File: src/rtl/regfile_wb_arbiter_pkg.sv
`default_nettype none
// +----------------------------------------------------------------------+
// | Module      : regfile_wb_arbiter_pkg                                 |
// | Description : Shared widths, register-zero constant and the write    |
// |               entry layout used by the register-file write front end.|
// | Revision    : 1.0 - initial release                                  |
// +----------------------------------------------------------------------+
package regfile_wb_arbiter_pkg;

    localparam int REG_AW = 5;
    localparam int REG_DW = 32;
    localparam logic [REG_AW-1:0] REG_ZERO = '0;

    // One buffered register-file write: destination above data.
    typedef struct packed {
        logic [REG_AW-1:0] wa;
        logic [REG_DW-1:0] wd;
    } wb_entry_t;

    localparam int WB_EW = REG_AW + REG_DW;

    // $0 is hardwired; writes to it are swallowed.
    function automatic logic is_zero_reg(input logic [REG_AW-1:0] addr);
        return addr == REG_ZERO;
    endfunction

endpackage
`default_nettype wire

File: src/rtl/regfile_wb_arbiter_wb_fifo.sv
`default_nettype none
// +----------------------------------------------------------------------+
// | Module      : wb_fifo                                                |
// | Description : Generic DEPTH-entry synchronous FIFO with extra-bit    |
// |               wrap pointers and a registered-array head view.        |
// | Revision    : 1.0 - initial release                                  |
// +----------------------------------------------------------------------+
module wb_fifo #(
    parameter int DEPTH = 4,
    parameter int WIDTH = 37
) (
    input  logic             clk,
    input  logic             rst_n,
    input  logic             push,
    input  logic [WIDTH-1:0] push_data,
    input  logic             pop,
    output logic [WIDTH-1:0] head_data,
    output logic             full,
    output logic             empty
);

    localparam int IW = $clog2(DEPTH);
    localparam logic [IW:0] PTR_ONE = 1;

    logic [IW:0]      wr_ptr;
    logic [IW:0]      rd_ptr;
    logic [WIDTH-1:0] mem [DEPTH];
    logic             do_push;
    logic             do_pop;

    // Full when the index bits match but the wrap bits differ.
    always_comb begin
        empty     = (wr_ptr == rd_ptr);
        full      = (wr_ptr[IW] != rd_ptr[IW]) && (wr_ptr[IW-1:0] == rd_ptr[IW-1:0]);
        do_push   = push && !full;
        do_pop    = pop && !empty;
        head_data = mem[rd_ptr[IW-1:0]];
    end

    // Pointer advance; reset discards all contents at once.
    always_ff @(posedge clk or negedge rst_n) begin
        if (!rst_n) begin
            wr_ptr <= '0;
            rd_ptr <= '0;
        end else begin
            if (do_push) wr_ptr <= wr_ptr + PTR_ONE;
            if (do_pop)  rd_ptr <= rd_ptr + PTR_ONE;
        end
    end

    // Storage array; contents are only meaningful between the pointers.
    always_ff @(posedge clk) begin
        if (do_push) mem[wr_ptr[IW-1:0]] <= push_data;
    end

endmodule
`default_nettype wire

File: src/rtl/regfile_wb_arbiter.sv
`default_nettype none
// +----------------------------------------------------------------------+
// | Module      : regfile_wb_arbiter                                     |
// | Description : Register-file write port owner. Merges the in-order    |
// |               pipeline writeback (priority) with buffered slow-unit  |
// |               results, bounds slow-path starvation and tracks        |
// |               registers awaiting a long-latency result.              |
// | Revision    : 1.0 - initial release                                  |
// +----------------------------------------------------------------------+
module regfile_wb_arbiter
    import regfile_wb_arbiter_pkg::*;
#(
    parameter int DEPTH      = 4,
    parameter int STARVE_MAX = 8
) (
    input  logic        clk,
    input  logic        rst_n,
    input  logic        p_we,
    input  logic [4:0]  p_wa,
    input  logic [31:0] p_wd,
    output logic        p_stall,
    input  logic        s_valid,
    output logic        s_ready,
    input  logic [4:0]  s_wa,
    input  logic [31:0] s_wd,
    input  logic        iss_valid,
    input  logic [4:0]  iss_wa,
    output logic [31:0] busy,
    output logic        we,
    output logic [4:0]  wa,
    output logic [31:0] wd,
    output logic        waw_err
);

    localparam int SW = $clog2(STARVE_MAX + 1);
    localparam logic [SW-1:0] STARVE_LIM = SW'(STARVE_MAX);
    localparam logic [SW-1:0] STARVE_ONE = 1;

    wb_entry_t          s_entry;
    wb_entry_t          head;
    logic [WB_EW-1:0]   head_bits;
    logic               fifo_full;
    logic               fifo_empty;
    logic               force_fifo;
    logic               pipe_win;
    logic               fifo_win;
    logic [SW-1:0]      starve_cnt;
    logic [SW-1:0]      starve_nxt;
    logic               we_nxt;
    logic [REG_AW-1:0]  wa_nxt;
    logic [REG_DW-1:0]  wd_nxt;
    logic [31:0]        busy_nxt;
    logic               waw_hit;

    assign s_entry = '{wa: s_wa, wd: s_wd};
    assign head    = head_bits;
    assign s_ready = !fifo_full;

    wb_fifo #(
        .DEPTH (DEPTH),
        .WIDTH (WB_EW)
    ) u_wb_fifo (
        .clk       (clk),
        .rst_n     (rst_n),
        .push      (s_valid),
        .push_data (s_entry),
        .pop       (fifo_win),
        .head_data (head_bits),
        .full      (fifo_full),
        .empty     (fifo_empty)
    );

    // Arbitration: pipeline first unless the slow path has waited too long.
    always_comb begin
        force_fifo = !fifo_empty && (starve_cnt == STARVE_LIM);
        p_stall    = force_fifo && p_we;
        pipe_win   = p_we && !force_fifo;
        fifo_win   = !pipe_win && !fifo_empty;
    end

    // Next write-port, scoreboard and starvation state.
    always_comb begin
        we_nxt     = 1'b0;
        wa_nxt     = wa;
        wd_nxt     = wd;
        busy_nxt   = busy;
        starve_nxt = '0;
        waw_hit    = p_we && !is_zero_reg(p_wa) && busy[p_wa];

        // A $0 winner still takes its slot but never raises the enable.
        if (pipe_win) begin
            we_nxt = !is_zero_reg(p_wa);
            wa_nxt = p_wa;
            wd_nxt = p_wd;
        end else if (fifo_win) begin
            we_nxt = !is_zero_reg(head.wa);
            wa_nxt = head.wa;
            wd_nxt = head.wd;
        end

        // Clear before set so a same-cycle issue to the same register wins.
        if (fifo_win)
            busy_nxt[head.wa] = 1'b0;
        if (iss_valid && !is_zero_reg(iss_wa))
            busy_nxt[iss_wa] = 1'b1;
        busy_nxt[0] = 1'b0;

        // Count pipeline wins only while something is waiting in the FIFO.
        if (pipe_win && !fifo_empty)
            starve_nxt = (starve_cnt == STARVE_LIM) ? starve_cnt : starve_cnt + STARVE_ONE;
    end

    // State registers; asynchronous reset drops the write enable at once.
    always_ff @(posedge clk or negedge rst_n) begin
        if (!rst_n) begin
            we         <= 1'b0;
            wa         <= '0;
            wd         <= '0;
            busy       <= '0;
            waw_err    <= 1'b0;
            starve_cnt <= '0;
        end else begin
            we         <= we_nxt;
            wa         <= wa_nxt;
            wd         <= wd_nxt;
            busy       <= busy_nxt;
            starve_cnt <= starve_nxt;
            if (waw_hit) waw_err <= 1'b1;
        end
    end

endmodule
`default_nettype wire

File: config.mk
export PLATFORM = ihp-sg13g2
export DESIGN_NAME = regfile_wb_arbiter
export DESIGN_NICKNAME = d
export VERILOG_FILES = /design/src/rtl/regfile_wb_arbiter_pkg.sv /design/src/rtl/regfile_wb_arbiter_wb_fifo.sv /design/src/rtl/regfile_wb_arbiter.sv
export SDC_FILE = /design/constraint.sdc
export NUM_CORES = 1
export LEC_CHECK = 0
export BUFFER_PORTS_ARGS = -buffer_cell sg13g2_buf_2
export CORE_UTILIZATION = 47
export DETAILED_ROUTE_END_ITERATION = 7
export GPL_TIMING_DRIVEN = 0
export PLACE_DENSITY = 0.76
export SETUP_SLACK_MARGIN = 0.2
export SLEW_MARGIN = 10
export SYNTH_ARGS = -nofsm -noshare
export SYNTH_HDL_FRONTEND = slang
export SYNTH_SLANG_ARGS = --single-unit
File: constraint.sdc
create_clock -name clk -period 1.7 [get_ports clk]
set_input_delay 0.34 -clock clk [delete_from_list [all_inputs] [get_ports clk]]
set_output_delay 0.34 -clock clk [all_outputs]
set_load 0.01 [all_outputs]
==> out/qor.csv, run 1 <==
metric,value,unit
grt_max_degree,9,
r2r_end,wd[1],
ctsHoldBuffers,0,
clkTransAtPathRegs,0.03,ns
drtIter0Drc,349,
ys_seq_area_frac,0.569,
die_w,239,microns
first_pass_iters,4,
worstMarginPinSlew,0.334,ns
avgSynthCellArea,25.7,sq um
max-cap-violations,0,
h-tree-depth,3,
setup.worst_path.end,p_stall,
worstPathArrival,1.35,ns
fin_skew,0.0100,ns
preCtsSetupSlack,-0.458,ns
syn_to_final_growth,29.0,%
p_per_area,991,mW/mm^2
synth_most_common_cell,dfrbpq_1,
ys_types,31,
synth.largest_area_cell,dfrbpq_1,
vias_per_cell,6.00,
worstSetupEndpointType,output port,
synth-simple-area-share,0.0566,
grt_first_pass_wirelength,60400,microns
ir_drop,0.0120,V
die_h,239,microns
cts_buffer_depth,3,
fin_crit,1.69,ns
row_count,53,
diodes,0,
synth-warning-count,1,
period_share,0.997,
num_io_pins,157,
routabilityCongestion,0.520,
nets,1275,
numCtsBuffers,38,
nWellTaps,0,
stdcell_count,1193,
cts_tree,done,
synth_top_area_share,0.569,
status,"finished, final reports clean",
synthCells,763,
synth.top_cells.by_count,"dfrbpq_1, mux2_1, o21ai_1",
crit_fanout,3,
p_leak,1.20,uW
clock_sinks,228,
antenna_found_initial,0,
clock-root-buffer,buf_8,
routed_wl,41400,microns
r2r_setup_slack,0.11,ns
worstRegToRegCells,13,
synth_compound_area_frac,0.0344,
dp_cells,1114,
layout_setup_ws,0.00572,ns
cp-start-kind,flip-flop,
grt_util_all_layers,0.0939,
syn_area,0.0196,sq mm
wire_per_inst,34.7,microns
synth_comb_area_leader,multiplexers,
drv_fanout,0,
critPathKind,reg -> out,
rsz0062_at_grt,true,
hold_path.class,in -> reg,
synthTopCellsByArea,"dfrbpq_1, mux2_1, mux4_1",
slew-limit-headroom,0.867,
synthXorXnorAreaFrac,0.00814,
reg2reg_from,u_wb_fifo.wr_ptr[1],
portBuffers,152,
via_count,7153,
dp_hpwl,31300,microns
synth_seq_cells,228,
die_area,0.0573,sq mm
final_antenna_net_count,0,
grt-ovfl-total,0,
final_layout_size_suffix_gt1_frac,0.262,
grt_pass1_vias,7767,
hold_violations,0,
initial_utilization,0.480,
muxShareOfSynthArea,0.278,
fmax,0.590,GHz
slew_viol_final,0,
coreArea,0.0409,sq mm
drc_errors,0,
synthFlopType,dfrbpq_1,
crit_start,u_wb_fifo.rd_ptr[0],
p_total,25100,uW
critPathRequiredTime,1.36,ns
setup_viol,0,
clk-insertion-delay-late,0.29,ns
==> layout by cell type, fill, tap and decap left out, types with 2 or more instances in the layout <==
| cell | Yosys | routed |
|---|---|---|
| o21ai_1 | 68 | 68 |
| nand3b_1 | 5 | 5 |
| nor3_2 | 0 | 7 |
| mux2_1 | 214 | 214 |
| buf_8 | 12 | 46 |
| buf_2 | 15 | 168 |
| buf_4 | 11 | 24 |
| nand2_1 | 15 | 12 |
| nand2_2 | 1 | 4 |
| dfrbpq_2 | 0 | 3 |
| nand3_1 | 13 | 13 |
| inv_1 | 5 | 5 |
| nand2b_1 | 9 | 7 |
| nor4_1 | 3 | 2 |
| xnor2_1 | 9 | 9 |
| nand4_1 | 10 | 10 |
| mux4_1 | 41 | 41 |
| nor2b_1 | 7 | 6 |
| nor2_2 | 0 | 8 |
| a221oi_1 | 2 | 2 |
| nand2b_2 | 0 | 2 |
| buf_1 | 17 | 59 |
| nor3_1 | 14 | 7 |
| dfrbpq_1 | 228 | 225 |
| or2_1 | 6 | 6 |
| nor2_1 | 40 | 32 |
| tiehi | 1 | 148 |
| a21oi_1 | 2 | 2 |
| and4_1 | 2 | 2 |
| xor2_1 | 2 | 2 |
| buf_16 | 7 | 47 |
==> area by class of cell <==
| type | count | area [sq um] |
|---|---|---|
| Tie cell | 149 | 1080 |
| Sequential cell | 228 | 11200 |
| Clock buffer | 41 | 1660 |
| Timing Repair Buffer | 241 | 2750 |
| Clock inverter | 1 | 10.9 |
| Fill cell | 1902 | 15600 |
| Multi-Input combinational cell | 466 | 7510 |
| Buffer | 62 | 1100 |
| Inverter | 5 | 27.2 |
==> routing by layer <==
metal | track usage | vias to the layer above | wire, microns
Metal1 | - | 3711 | -
Metal2 | 0.223 | 3321 | 21400
Metal3 | 0.156 | 121 | 19000
Metal4 | 0.00427 | 0 | 995
Metal5 | 0 | - | 0
==> cells by family after synthesis <==
| group | count (synthesis) |
|---|---|
| buffers and inverters | 67 |
| AOI/OAI and AO/OA | 73 |
| DFF | 228 |
| xor gates and xnor gates | 11 |
| muxes | 255 |
| and+or+nand+nor | 127 |
| other | 2 |
==> worst min path at each step <==
stage / startpoint / end / slack (ns) / cells after the start
after detailed placement: u_wb_fifo.rd_ptr[2] / u_wb_fifo.rd_ptr[2] / 0.28 / 1
after floorplan: u_wb_fifo.rd_ptr[2] / u_wb_fifo.rd_ptr[2] / 0.27 / 1
final: p_wd[28] / wd[28] / 0.23 / 3
after global routing: p_wd[28] / wd[28] / 0.20 / 3
after CTS: p_wd[28] / wd[28] / 0.22 / 3
after global placement: u_wb_fifo.rd_ptr[2] / u_wb_fifo.rd_ptr[2] / 0.28 / 1
==> registers in the layout, summed over array words and instances (netlist names) <==
signal	cells
busy	31
starve_cnt	4
u_wb_fifo.mem	148
u_wb_fifo.rd_ptr	3
u_wb_fifo.wr_ptr	3
wa	5
waw_err	1
wd	32
we	1
==> through the flow <==
step | hold slack, ns | TNS [ns] | utilization | instance area, sq um
floorplan | 0.268 | 0 | - | 20700
global placement | 0.279 | -0.487 | 0.540 | 22100
detailed placement | 0.282 | -34.10 | 0.549 | 22400
CTS | 0.218 | 0 | 0.602 | 24600
global route | 0.197 | -0.0728 | 0.619 | 25300
finish | 0.229 | 0 | 0.619 | 25300
==> power breakdown <==
part	switching (uW)	internal, uW
clock network	1610	3120
logic	3230	5120
registers	1020	11000
total	5870	19200
==> worst max-delay path: stages (launching register included) <==
cell,delay (ns)
dfrbpq_2,0.19
buf_16,0.08
xnor2_1,0.13
nand3_1,0.08
buf_4,0.11
buf_8,0.07
nand2b_1,0.06
buf_2,0.10
buf_8,0.08
nor2_2,0.07
buf_2,0.11
==> what timing repair did <==
item / 4_1_cts / 5_1_grt
resized for setup: 76 / 64
pin swaps: 5 / 21
setup buffers: 15 / 22
endpoints found under the setup margin: 211 / 168
(Power assumes the default switching activity.)
==> inputs of run 2 (changes only) <==
Settings changed: CORE_ASPECT_RATIO from default to 0.9.
==> run 2 against run 1 <==
Against the previous run:
- design area increased by 2.1%
- final cell count grew 1.3%
- maximum frequency up 1.3%
- sequential cell count unchanged
- largest power group unchanged
==> out/qor.csv, run 2 (synthesis results as in run 1) <==
metric,value,unit
hold_violations,0,
worstSetupEndpointType,output port,
crit_fanout,3,
cts_buffer_depth,3,
slew-limit-headroom,0.878,
grt_max_degree,9,
clock-root-buffer,buf_8,
final_layout_size_suffix_gt1_frac,0.269,
setup.worst_path.end,p_stall,
route.metal3.wl,19100,microns
worstMarginPinSlew,0.306,ns
fin_tns_setup,0,ns
num_io_pins,157,
r2r_end,wd[10],
dp_hpwl,31200,microns
nets,1291,
clock_sinks,228,
antenna_found_initial,0,
drc_errors,0,
numCtsBuffers,38,
metal2_length,21400,microns
fin_crit,1.67,ns
status,"finished, final reports clean",
period_share,0.984,
slowest_delay,0.19,ns
hold_path.class,in -> reg,
fin_skew,0.0105,ns
layout_setup_ws,0.0269,ns
die_w,250,microns
critPathRequiredTime,1.36,ns
final_common_cell,dfrbpq_1,
hold_depth,3,
largest_register_ffs,148,
syn_to_final_growth,31.8,%
critPathKind,reg -> out,
seq_area,0.0112,sq mm
grt_util_all_layers,0.0919,
portBuffers,152,
worstRegToRegCells,14,
clk-insertion-delay-late,0.29,ns
place_area,0.0225,sq mm
routed_wl,41400,microns
via_count,7169,
reg2reg_from,u_wb_fifo.rd_ptr[0],
fillers,1833,
coreArea,0.0406,sq mm
slowest_stage,dfrbpq_2,
max-cap-violations,0,
multi_input_area,0.00752,sq mm
die_area,0.0573,sq mm
first_pass_iters,4,
row_count,50,
grt_first_pass_wirelength,59100,microns
clkTransAtPathRegs,0.02,ns
layout_common_cells,"dfrbpq_1, mux2_1, buf_2",
fin_area,0.0259,sq mm
slew_viol_final,0,
vias_per_cell,5.93,
diodes,0,
r2r_setup_slack,0.05,ns
cts_tree,done,
routabilityCongestion,0.513,
metal4_length,931,microns
die_h,229,microns
cp-start-kind,flip-flop,
ctsHoldBuffers,0,
hold_path.startpoint,p_wd[27],
crit_start,u_wb_fifo.rd_ptr[0],
setup_viol,0,
nWellTaps,0,
h-tree-depth,3,
ir_drop,0.0250,V
crit_chain,"buf_16, xnor2_1, nand3_1, buf_4, buf_8, nand2b_1, buf_2, buf_8, nor2_2, buf_2",
p_leak,1.17,uW
drtIter0Drc,322,
drv_fanout,0,
rsz0062_at_grt,true,
fmax,0.598,GHz
worstPathArrival,1.33,ns
wire_per_inst,34.3,microns
p_per_area,984,mW/mm^2
initial_utilization,0.483,
preCtsSetupSlack,-0.435,ns
top_layer_used,Metal5,
p_total,25400,uW
grt-ovfl-total,0,
grt_pass1_vias,7594,
final_antenna_net_count,0,
-- run 2: worst min path at each step --
stage	slack, ns	end
2_1_floorplan	0.27	u_wb_fifo.rd_ptr[2]
3_3_place_gp	0.28	u_wb_fifo.rd_ptr[2]
3_5_place_dp	0.28	u_wb_fifo.wr_ptr[2]
4_1_cts	0.22	wd[28]
5_1_grt	0.21	wd[24]
6_report	0.24	wd[27]
-- run 2: power by group --
group | internal, uW | total (uW) | switching, uW
clock network | 3120 | 4730 | 1600
registers | 11000 | 12000 | 1040
logic | 5410 | 8700 | 3300
-- run 2: metrics by stage --
| stage | utilization | cells | hold WS [ns] |
|---|---|---|---|
| 3_3_place_gp | 0.543 | 1062 | 0.280 |
| 6_report | 0.636 | 1209 | 0.235 |
| 4_1_cts | 0.611 | 1176 | 0.220 |
| 5_1_grt | 0.636 | 1209 | 0.212 |
| 3_5_place_dp | 0.552 | 1115 | 0.283 |
| 2_1_floorplan | - | 910 | 0.268 |
-- run 2: routing by layer --
metal   up-vias  GRT usage
Metal1     3759          -
Metal2     3273      0.215
Metal3      133      0.156
Metal4        4    0.00221
Metal5        -          0
-- run 2: worst max-delay path, delay by kind of cell (launching register included) --
family                 cells  cell delay [ns]
buffers and inverters      6             0.54
AND/OR/NAND/NOR            3             0.21
flip-flops                 1             0.19
XOR/XNOR                   1             0.11
-- run 2: area by class of cell --
| type | count | area share |
|---|---|---|
| clock inverters | 1 | 0.000421 |
| tie cells | 149 | 0.0418 |
| inverters | 5 | 0.00105 |
| multi-input cells | 466 | 0.291 |
| flip-flops and latches | 228 | 0.432 |
| repair buffers | 257 | 0.121 |
| plain buffers | 62 | 0.0481 |
| clock buffers | 41 | 0.0644 |
-- run 2: what timing repair did --
item                       CTS  global route
pin swaps                    4            24
setup endpoints to repair  208           160
gates resized for setup     95            80
setup buffers               19            33
==> inputs of run 3 (changes only) <==
Settings changed: CORE_ASPECT_RATIO 0.9 to default, CORE_UTILIZATION 47 to 45, PLACE_DENSITY 0.76 to 0.73, TNS_END_PERCENT from default to 20.
==> run 3 against run 2 <==
Against the previous run:
- non-clock buffer count down 11
- die area up 3.8%
- via count up 1.8%
- combinational power down 0.6%
- sequential share of layout area up 0.18 points
- first-iteration DRC count up 30%
- global-route usage about the same
- the flow now finishes with violations (setup timing)
- final cell count down 0.91%
- worst hold slack worse by 0.0090 ns
- clock skew up 0.0035 ns
==> out/qor.csv, run 3 (synthesis results as in run 1) <==
metric,value,unit
status,finished with violations,
violations,setup timing,
clock_sinks,228,
seq_area,0.0112,sq mm
drv_fanout,0,
grt_util_all_layers,0.0920,
grt_pass1_vias,7794,
fmax,0.565,GHz
multi_input_area,0.00751,sq mm
hold_path.class,in -> reg,
nWellTaps,0,
routabilityCongestion,0.504,
clkTransAtPathRegs,0.03,ns
cts_buffer_depth,3,
largest_register_ffs,148,
die_area,0.0594,sq mm
final_common_cell,dfrbpq_1,
wire_per_inst,35.4,microns
worstMarginPinSlew,0.359,ns
final_antenna_net_count,0,
vias_per_cell,6.09,
max-cap-violations,0,
worstSetupEndpointType,flip-flop,
worst_hold_slack,0.226,ns
rsz0062_at_grt,true,
slew_viol_final,0,
antenna_found_initial,0,
routed_wl,42400,microns
setup_viol,3,
die_h,244,microns
hold_violations,0,
grt-ovfl-total,0,
diodes,0,
final_layout_size_suffix_gt1_frac,0.263,
metal2_length,22800,microns
layout_setup_ws,-0.0699,ns
die_w,244,microns
critPathKind,reg -> reg,
drtIter0Drc,420,
crit_fanout,3,
metal4_length,950,microns
ir_drop,0.0205,V
fillers,2031,
cts_tree,done,
route.metal3.wl,18600,microns
clk-insertion-delay-late,0.30,ns
cp-start-kind,flip-flop,
portBuffers,152,
p_per_area,987,mW/mm^2
fin_skew,0.0140,ns
period_share,1.04,
grt_max_degree,9,
slew-limit-headroom,0.857,
syn_to_final_growth,31.2,%
num_io_pins,157,
fin_crit,1.77,ns
critPathRequiredTime,1.88,ns
fin_area,0.0257,sq mm
first_pass_iters,4,
initial_utilization,0.461,
via_count,7298,
layout_common_cells,"dfrbpq_1, mux2_1, buf_2",
place_area,0.0225,sq mm
worstPathArrival,1.95,ns
clock-root-buffer,buf_8,
row_count,54,
nets,1280,
preCtsSetupSlack,-0.392,ns
p_leak,1.28,uW
fin_tns_setup,-0.124,ns
dp_hpwl,32200,microns
h-tree-depth,3,
grt_first_pass_wirelength,61000,microns
numCtsBuffers,38,
coreArea,0.0425,sq mm
ctsHoldBuffers,0,
drc_errors,0,
## run 3: area by class of cell
cell class,count,area share
Multi-Input combinational cell,466,0.292
Clock inverter,1,0.000423
Inverter,5,0.00120
Tie cell,149,0.0420
Buffer,62,0.0457
Timing Repair Buffer,246,0.120
Clock buffer,41,0.0646
Sequential cell,228,0.434
## run 3: power breakdown
group          switching, uW  internal, uW  total [uW]
Clock                   1650          3120        4770
Combinational           3340          5310        8650
Sequential              1000         11000       12000
## run 3: worst paths after layout
kind,from,endpoint,slack [ns],cells past startpoint
max in group asynchronous,rst_n,busy[8],0.46,5
min in group asynchronous,rst_n,wd[30],0.48,2
hold / removal,p_wd[27],wd[27],0.23,3
setup / recovery,u_wb_fifo.rd_ptr[0],wa[4],-0.07,20
hold reg to reg,u_wb_fifo.wr_ptr[2],u_wb_fifo.wr_ptr[2],0.29,1
setup reg to reg,u_wb_fifo.rd_ptr[0],wa[4],-0.07,20
## run 3: per-stage QoR
step / util / power (uW) / instances
CTS: 0.590 / 24800 / 1187
detailed placement: 0.528 / 19500 / 1115
global route: 0.605 / 26400 / 1198
global placement: 0.519 / 19100 / 1062
finish: 0.605 / 25400 / 1198
floorplan: - / 17100 / 910
## run 3: routing by layer
| metal | up-vias | share of wire | global-route usage |
|---|---|---|---|
| Metal2 | 3442 | 0.54 | 0.228 |
| Metal4 | 5 | 0.022 | 0 |
| Metal3 | 114 | 0.44 | 0.147 |
| Metal1 | 3737 | - | - |
| Metal5 | - | 0.00073 | 0 |
## run 3: critical path, stage by stage (launching register included)
cell and delay [ns]:
dfrbpq_2 0.20, buf_16 0.07, xnor2_1 0.11, nand3_1 0.11, buf_4 0.11, buf_16 0.07, nand2b_2 0.03, buf_1 0.07
buf_1 0.06, buf_1 0.06, buf_1 0.07, buf_1 0.07, buf_1 0.06, buf_1 0.07, buf_1 0.07, buf_1 0.06
buf_1 0.07, buf_1 0.07, buf_2 0.08, nand3_1 0.09, nand3_1 0.06
## run 3: repair_timing
action / 4_1_cts / 5_1_grt
endpoints found under the setup margin: 207 / 163
setup buffers: 30 / 11
pin swaps: 16 / 23
resized for setup: 114 / 54
